**config.mk**
```make
export PLATFORM = asap7
export DESIGN_NAME = rtype_exec_unit
export DESIGN_NICKNAME = d
export VERILOG_FILES = /design/src/rtl/rtype_exec_unit_pkg.sv /design/src/rtl/rtype_exec_unit_alu.sv /design/src/rtl/rtype_exec_unit.sv
export SDC_FILE = /design/constraint.sdc
export NUM_CORES = 2
export LEC_CHECK = 0
export ABC_AREA = 1
export BUFFER_PORTS_ARGS = -buffer_cell BUFx4_ASAP7_75t_R
export CAP_MARGIN = 20
export CORE_AREA = 1 1 68 68.2
export CORNER = BC
export CTS_BUF_LIST = BUFx2_ASAP7_75t_R BUFx4_ASAP7_75t_R BUFx8_ASAP7_75t_R
export CTS_CLUSTER_DIAMETER = 40
export DETAILED_ROUTE_END_ITERATION = 10
export DIE_AREA = 0 0 69 69.2
export PLACE_DENSITY = 0.45
export REMOVE_ABC_BUFFERS = 1
export SETUP_SLACK_MARGIN = 15.0
export SYNTH_ARGS = -nofsm -noshare
export SYNTH_HDL_FRONTEND = slang
export SYNTH_SLANG_ARGS = --single-unit
```
**constraint.sdc**
```tcl
# times in ps, capacitances in fF
create_clock -name clk -period 3600 [get_ports clk]
set_input_delay 180 -clock clk [delete_from_list [all_inputs] [get_ports clk]]
set_output_delay 180 -clock clk [all_outputs]
set_load 0.5 [all_outputs]
```
**src/rtl/rtype_exec_unit_pkg.sv**
```systemverilog
// Shared definitions for the R-type execute unit: FSM states, opcode/funct
// codes and instruction field slices.
package rtype_exec_unit_pkg;

  typedef enum logic [1:0] {
    S_IDLE = 2'd0,
    S_DEC  = 2'd1,
    S_EXE  = 2'd2,
    S_WB   = 2'd3
  } state_t;

  localparam logic [5:0] OP_RTYPE = 6'h00;

  localparam logic [5:0] F_SLL  = 6'h00;
  localparam logic [5:0] F_SRL  = 6'h02;
  localparam logic [5:0] F_SRA  = 6'h03;
  localparam logic [5:0] F_ADD  = 6'h20;
  localparam logic [5:0] F_ADDU = 6'h21;
  localparam logic [5:0] F_SUB  = 6'h22;
  localparam logic [5:0] F_SUBU = 6'h23;
  localparam logic [5:0] F_AND  = 6'h24;
  localparam logic [5:0] F_OR   = 6'h25;
  localparam logic [5:0] F_XOR  = 6'h26;
  localparam logic [5:0] F_NOR  = 6'h27;
  localparam logic [5:0] F_SLT  = 6'h2A;
  localparam logic [5:0] F_SLTU = 6'h2B;

  function automatic logic [5:0] f_opcode(input logic [31:0] i);
    return i[31:26];
  endfunction

  function automatic logic [4:0] f_rs(input logic [31:0] i);
    return i[25:21];
  endfunction

  function automatic logic [4:0] f_rt(input logic [31:0] i);
    return i[20:16];
  endfunction

  function automatic logic [4:0] f_rd(input logic [31:0] i);
    return i[15:11];
  endfunction

  function automatic logic [4:0] f_shamt(input logic [31:0] i);
    return i[10:6];
  endfunction

  function automatic logic [5:0] f_funct(input logic [31:0] i);
    return i[5:0];
  endfunction

endpackage

```
**src/rtl/rtype_exec_unit_alu.sv**
```systemverilog
// Combinational R-type ALU: arithmetic, logic, compares and shifts (shifts act on b/rt).
module rtype_alu
  import rtype_exec_unit_pkg::*;
#(
  parameter int unsigned DATA_W = 32
) (
  input  logic [DATA_W-1:0] a,
  input  logic [DATA_W-1:0] b,
  input  logic [4:0]        shamt,
  input  logic [5:0]        funct,
  output logic [DATA_W-1:0] result,
  output logic              of,
  output logic              illegal
);

  logic [DATA_W-1:0] sum;
  logic [DATA_W-1:0] diff;

  assign sum  = a + b;
  assign diff = a - b;

  // Select the operation; unsupported funct yields zero result and no overflow.
  always_comb begin
    result  = '0;
    of      = 1'b0;
    illegal = 1'b0;
    case (funct)
      F_ADD: begin
        result = sum;
        of     = (a[DATA_W-1] == b[DATA_W-1]) && (sum[DATA_W-1] != a[DATA_W-1]);
      end
      F_ADDU: result = sum;
      F_SUB: begin
        result = diff;
        of     = (a[DATA_W-1] != b[DATA_W-1]) && (diff[DATA_W-1] != a[DATA_W-1]);
      end
      F_SUBU: result = diff;
      F_AND:  result = a & b;
      F_OR:   result = a | b;
      F_XOR:  result = a ^ b;
      F_NOR:  result = ~(a | b);
      F_SLT:  result = {{(DATA_W-1){1'b0}}, ($signed(a) < $signed(b))};
      F_SLTU: result = {{(DATA_W-1){1'b0}}, (a < b)};
      F_SLL:  result = b << shamt;
      F_SRL:  result = b >> shamt;
      F_SRA:  result = $signed(b) >>> shamt;
      default: illegal = 1'b1;
    endcase
  end

endmodule

```
**src/rtl/rtype_exec_unit.sv**
```systemverilog
// Decode/execute/writeback half of a multi-cycle R-type CPU: one instruction
// per 4 clocks (IDLE -> DEC -> EXE -> WB), with an inline 32x32 register file.
module rtype_exec_unit
  import rtype_exec_unit_pkg::*;
#(
  parameter int unsigned DATA_W   = 32,
  parameter int unsigned REG_AW   = 5,
  parameter bit          CLEAR_RF = 1'b1
) (
  input  logic              clk,
  input  logic              rst,
  input  logic [31:0]       inst_code,
  input  logic              inst_valid,
  output logic              inst_ready,
  output logic [DATA_W-1:0] alu_result,
  output logic              zf,
  output logic              of,
  output logic              wb_done,
  output logic              illegal,
  input  logic [REG_AW-1:0] dbg_addr,
  output logic [DATA_W-1:0] dbg_data
);

  localparam int unsigned NREG = 2 ** REG_AW;

  state_t            state;
  logic [31:0]       inst_q;
  logic [DATA_W-1:0] a_q;
  logic [DATA_W-1:0] b_q;
  logic              ill_q;
  logic [DATA_W-1:0] rf [NREG];

  logic [DATA_W-1:0] rs_data;
  logic [DATA_W-1:0] rt_data;
  logic [DATA_W-1:0] alu_res;
  logic              alu_of;
  logic              alu_ill;
  logic              ex_ill;
  logic              wr_en;

  // r0 is hardwired to zero on every read port, so its storage is never trusted.
  assign rs_data  = (f_rs(inst_q) == '0) ? '0 : rf[f_rs(inst_q)];
  assign rt_data  = (f_rt(inst_q) == '0) ? '0 : rf[f_rt(inst_q)];
  assign dbg_data = (dbg_addr == '0) ? '0 : rf[dbg_addr];

  rtype_alu #(.DATA_W(DATA_W)) u_alu (
    .a       (a_q),
    .b       (b_q),
    .shamt   (f_shamt(inst_q)),
    .funct   (f_funct(inst_q)),
    .result  (alu_res),
    .of      (alu_of),
    .illegal (alu_ill)
  );

  assign ex_ill = (f_opcode(inst_q) != OP_RTYPE) || alu_ill;

  // Overflowing add/sub and illegal instructions retire without a write.
  assign wr_en = (state == S_WB) && !ill_q && !of && (f_rd(inst_q) != '0);

  // Sequencer: latch, read operands, execute/flag, retire; all outputs registered.
  always_ff @(posedge clk or posedge rst) begin
    if (rst) begin
      state      <= S_IDLE;
      inst_ready <= 1'b1;
      alu_result <= '0;
      zf         <= 1'b1;
      of         <= 1'b0;
      wb_done    <= 1'b0;
      illegal    <= 1'b0;
      inst_q     <= '0;
      a_q        <= '0;
      b_q        <= '0;
      ill_q      <= 1'b0;
    end else begin
      wb_done <= 1'b0;
      illegal <= 1'b0;
      case (state)
        S_IDLE: begin
          if (inst_valid && inst_ready) begin
            inst_q     <= inst_code;
            inst_ready <= 1'b0;
            state      <= S_DEC;
          end
        end
        S_DEC: begin
          a_q   <= rs_data;
          b_q   <= rt_data;
          state <= S_EXE;
        end
        S_EXE: begin
          if (ex_ill) begin
            alu_result <= '0;
            zf         <= 1'b1;
            of         <= 1'b0;
          end else begin
            alu_result <= alu_res;
            zf         <= (alu_res == '0);
            of         <= alu_of;
          end
          ill_q <= ex_ill;
          state <= S_WB;
        end
        S_WB: begin
          wb_done    <= 1'b1;
          illegal    <= ill_q;
          inst_ready <= 1'b1;
          state      <= S_IDLE;
        end
        default: state <= S_IDLE;
      endcase
    end
  end

  // Register file write on the edge leaving WB; reset clearing is optional.
  // An async reset forces state to IDLE immediately, so wr_en drops and an
  // aborted instruction can never write in either variant.
  generate
    if (CLEAR_RF) begin : g_rf_clear
      always_ff @(posedge clk or posedge rst) begin
        if (rst) begin
          rf <= '{default: '0};
        end else if (wr_en) begin
          rf[f_rd(inst_q)] <= alu_result;
        end
      end
    end else begin : g_rf_keep
      always_ff @(posedge clk) begin
        if (wr_en) begin
          rf[f_rd(inst_q)] <= alu_result;
        end
      end
    end
  endgenerate

endmodule
```
---- Yosys cells after proc, flatten, opt, wreduce, memory -nomap -nowiden ----
Index checks and enable logic that the tools add are counted.
storage, ports and cells
  latch bits .............................. 0
  memory bits (writable) .................. 0
  memories kept ........................... 0
  input bits .............................. 40
  output and inout port bits .............. 69
  memory bits (read-only) ................. 0
  bits in registers ....................... 1160
  word-level logic and storage cells ...... 134
cells by class
  divide/modulo/power cells ............... 0
  add/subtract/negate cells ............... 2
  multipliers ............................. 0
  equality and inequality tests ........... 20
  reductions and logical operators ........ 24
  $lt $le $gt $ge ......................... 7
  shift-type cells ........................ 3
  bitwise operators ....................... 8
  multiplexer cells ....................... 27
operator list
  kind                count
  $bwmux 1024         1
  $bmux 32 s5         3
  $mux 32             11
  $pmux 32 s11        1
  $demux 32 s5        1
  $lt 32x32->1        2
  $eq 6x6->1 const B  10
  $add 32x32->32      1
  $and 32x32->32      1
  $logic_not 32->1    1
  $not 32->32         1
  $or 32x32->32       1
  $shl 32x5->32       1
  $shr 32x5->32       1
  $sshr 32x5->32      1
  $sub 32x32->32      1
  $xor 32x32->32      1
  $ge 6x6->1 const B  4
  $not 5->6           4
  $logic_not 5->1     3
  $reduce_or 13->1    1
  $eq 6x2->1 const B  2
  $pmux 2 s4          1
  $logic_and 1x1->1   7
  18 further kinds    30

---- Longest topological paths before layout ----
  word-level depth ........................ 6
  gate-level depth with buffers ........... 19
  depth with buffers taken out ............ 17

---- Hierarchy ----
Synthesis repeated with hierarchy kept, for this count alone.
second synthesis, totals
  cell total of the unflattened synthesis .. 12021
  area total of the unflattened synthesis .. 1490.776 um^2
modules (own cells, without submodules)
  module           cells each  times used  sequential area each (um^2)  area each (um^2)
  rtype_exec_unit  10009       1           427.602                      1294.791
  rtype_alu        2012        1           0.000                        195.984

---- Worst setup path before layout ----
Ideal clock, no wire load.
  kind .................................... input port to output port
  start ................................... in dbg_addr[0]
  end ..................................... out dbg_data[7]
  stages .................................. 9
  setup slack ............................. 3057.2 ps
  data arrival time ....................... 362.8 ps
  path buffers ............................ 5
  data required time ...................... 3420.0 ps
  cell sequence ........................... BUFx2 BUFx2 BUFx2 BUFx2 BUFx2 AOI211x1 OAI21x1 OA21x2 AO21x1
between the ends
  cells in the longest elaborated chain, start to end .. 5
  elaborated cells on any way between the ends .. 6
  classes of those cells .................. mux: 4; bitwise: 1; reduce/logical: 1
ends and longest elaborated chain
  element                                     line                   RTL
  start, declared                             rtype_exec_unit.sv:20  input logic [REG_AW-1:0] dbg_addr,
  $not 5->6 (not written as such)             rtype_exec_unit.sv:44  assign dbg_data = (dbg_addr == '0) ? '0 : rf[dbg_addr];
  $bmux 32 s5                                 rtype_exec_unit.sv:44
  $mux 32 (not written as such) (2 in a row)  rtype_exec_unit.sv:44
  $mux 32 *                                   rtype_exec_unit.sv:44
  end, declared                               rtype_exec_unit.sv:21  output logic [DATA_W-1:0] dbg_data
Every way passes the cells marked *; elsewhere a longest branch is shown, timed or not. The select of a mux whose other input is x is not followed.

---- Worst setup path after layout ----
  start ................................... in dbg_addr[0]
  end ..................................... out dbg_data[1]
Same word-level chain as after synthesis.

==> flow_summary_export.csv <==
group,metric,value,unit
status,run_status,"finished with violations",
status,failed_checks,"slew limit",
clock_tree,clock_path_buffers,4,
synthesis,yosysSeqAreaShare,31.9,%
floorplanning,die_w,69,um
synthesis,post_synth.cell_area_avg,0.122,um^2
final_layout,fin_area,1410,um^2
worst_setup_path,worst_path_max_delay_cell,"INVx3",
global_routing,grt_usage,13.8,%
global_routing,grt-ovfl-total,0,
clock_tree,cts.sinks,1128,
worst_setup_path,worstSetupPathType,"primary input to output port",
synthesis,synth_area,1340,um^2
synthesis,synth_area_leaders,"DFFASRHQNx1 32%, AO21x1 12%, NOR2x1 9.0%, OA21x2 6.7%, NAND2x1 6.5%",
synthesis,postSynth.asyncResetShare,100,%
floorplanning,die_h,69.2,um
synthesis,synthCells,11029,
synthesis,ys.flop_type,"DFFASRHQNx1",
sta,rsz0062_at_grt,"no",
clock_tree,worstSkewPairLatency,102,ps
synthesis,ys_ff_latch,1128,
clock_tree,cts_buffers,154,
worst_hold_path,min_path_type,"register to register",
drt,wl_per_cell,4.63,um
worst_setup_path,cp_max_fo,70,
final_layout,fin_nets,11655,
worst_setup_path,ff2ff_setup_slack,2928,ps
worst_setup_path,r2r-end,"b_q[9]$_DFFE_PP0P_",
clock_tree,cts_repair_resize_count,0,
final_layout,diodes,0,
drt,drt_iter0_drc,3231,
clock_tree,cts_htree_levels,4,
sta,fin_setup_tns,0,ps
clock_tree,root_buffer,"BUFx8",
sta,hold_slack,47.4,ps
floorplanning,start_util,29.9,%
place,portBuffers,108,
global_routing,grt_pass1_wl,75.9,mm
worst_hold_path,worstHoldPathCells,1,
worst_setup_path,r2r-start,"inst_q[17]$_DFFE_PP0P_",
sta,skew,9.08,ps
worst_hold_path,hold_end,"alu_result[5]$_DFFE_PP0P_",
sta,max_freq,1.10,GHz
floorplanning,io_pins,109,
synthesis,synth_top_area_share,31.9,%
place,place_inst,12195,
worst_setup_path,cp.arrival,733,ps
drt,post_drt_via_cell_ratio,9.51,
worst_setup_path,reg2reg_depth,10,
power,p_leak,812,nW
sta,post-route-min-period,913,ps
worst_setup_path,crit_path_end_kind,"output port",
synthesis,synth_top_cell_by_area,"DFFASRHQNx1",
global_routing,grt_max_degree,116,
final_layout,synthToLayoutAreaGrowth,5.29,%
place,post_dp_cell_area,1370,um^2
worst_hold_path,hold_start,"alu_result[5]$_DFFE_PP0P_",
floorplanning,dieArea,4770,um^2
worst_setup_path,cpPeakStageDelay,94,ps
final_layout,nFillCells,21597,
sta,worst_slack,2687,ps
sta,hold_viol_final,0,
worst_setup_path,cp.required,3420,ps
sta,slew_headroom,-16.7,%
sta,finalSetupViolations,0,
synthesis,ys.warnings.count,1,
sta,worst_pin_slew,373,ps
clock_tree,cts_hold_buf,0,
worst_setup_path,path_cells,"BUFx12 -> INVx3 -> NOR2x2 -> BUFx3 -> AO32x1 -> OA211x2 -> OA21x2 -> AO21x1 -> BUFx4",
final_layout,drive_gt1_share,18.6,%
drt,drt_pass1_iterations,5,
flow_run,drv_cap,0,
drt,drc,0,
floorplanning,core_area,4480,um^2
place,preCtsSetupSlack,2763,ps
final_layout,fin_cells,12472,
power,peakVddDrop,0.341,mV
floorplanning,num_rows,248,
clock_tree,cts_tree,"built",
global_routing,grt_pass1_vias,95663,
drt,drt_wl_total,57.8,mm
final_layout,multi_input_area,785,um^2
place,dp_hpwl,34.7,mm
sta,layout_worst_path_cycle_share,25.3,%
drt,num_vias,118670,
clock_tree,post_cts.repair.setup_buffers,0,
place,gp_congestion,0.652,
clock_tree,path_clk_slew,12,ps
power,p_per_area,562,nW/um^2
drt,detail-route-antenna-nets,0,
worst_setup_path,cp-start-kind,"primary input",
synthesis,yosysUniqueCellTypes,45,
final_layout,regArea,428,um^2
sta,slew_viol_final,87,
[cell type report]
class	instances	area share, %
Sequential cell	1128	30.3
Multi-Input combinational cell	7672	55.6
Timing Repair Buffer	323	2.56
Inverter	1206	3.80
Clock inverter	32	0.153
Tap cell	746	1.54
Clock buffer	237	2.62
Tie cell	1128	3.49
[worst max-delay path: cells and delay by family]
family | cells | cell delay, ps
buf+inv | 4 | 187
compound gates | 4 | 129
simple gates | 1 | 50
[placed cells by master (no fill, tap or decap), drive strengths merged, types with 21 or more instances in the layout]
cell and instances:
NOR3 34, DFFASRHQN 1128, AND2 76, AO21 1913, AOI211 36, AOI21 386, OAI22 119, AO22 95
AOI22 21, NOR2 1410, XOR2 35, XNOR2 29, OAI21 495, OA21 878, OA211 409, NAND3 53
AO221 435, AO32 75, AND3 83, BUF 560, NAND2 1033, INV 1238, TIEHI 1128
[registers in the layout, indices dropped and copies added (netlist names)]
name        flops
rf            992
a_q            32
alu_result     32
b_q            32
inst_q         32
state           2
ill_q           1
illegal         1
inst_ready      1
of              1
wb_done         1
zf              1
[power by group]
group	switching, W	leakage, nW	internal, W
logic	0.0000517	667	0.0000270
clock network	0.000200	32.8	0.000261
registers	0	112	0.000255
[through the flow]
stage,utilization [%],total power [W]
global route,31.5,0.000817
floorplan,-,0.000321
global placement,30.5,0.000338
detailed placement,30.6,0.000338
CTS,31.5,0.000795
finish,31.5,0.000794
[cells in the mapped netlist (4+ instances only)]
cell and number:
NAND2x2 29, OA21x2 878, NOR3x1 32, OR3x1 13, OAI21x1 495, BUFx3 46, AND2x2 71, OR2x2 8
OA22x2 7, XOR2x2 34, NOR2x1 1375, AO32x1 75, AND4x1 9, INVx1 1179, NOR2x2 35, INVx3 4
OA211x2 409, NAND2x1 1004, AND3x1 83, AO221x1 435, AO22x1 95, BUFx2 927, AOI21x1 386, BUFx4 4
AOI211x1 36, AOI221x1 14, XNOR2x2 29, AOI22x1 21, NAND3x1 52, AND2x4 5, OAI22x1 119, BUFx6f 28
BUFx4f 14, DFFASRHQNx1 1128, AO21x1 1913, INVx2 23
[kinds of logic (layout without fill, tap and decap cells)]
family / count (synthesis) / after routing / synth area share [%]
compound gates: 4883 / 4883 / 39.0
xor+xnor: 64 / 64 / 0.766
fa+ha+maj: 4 / 4 / 0.0500
buf+inv: 2228 / 1798 / 9.79
flops: 1128 / 1128 / 31.9
other cells: 1 / 1128 / 0.00326
simple gates: 2721 / 2721 / 18.6
[worst max path at each step]
stage	startpoint	endpoint	slack (ps)	cells past startpoint
after detailed placement	dbg_addr[0]	dbg_data[1]	2763	9
after floorplan	rst	inst_ready$_DFFE_PP1P_	521	1
after CTS	dbg_addr[0]	dbg_data[1]	2765	9
after global placement	dbg_addr[0]	dbg_data[1]	2779	9
after global routing	dbg_addr[0]	dbg_data[1]	2692	9
final	dbg_addr[0]	dbg_data[1]	2687	9
[layer usage]
metal | share of wire, % | routed length [um] | GRT usage [%]
M2 | 37 | 21200 | 32.1
M3 | 48 | 27500 | 27.9
M4 | 13 | 7270 | 4.63
M5 | 3.1 | 1810 | 2.84
M6 | 0.048 | 28 | 0.0218
M7 | 0.028 | 16 | 0.0230
Note: power is estimated with default switching activity, not from simulation.
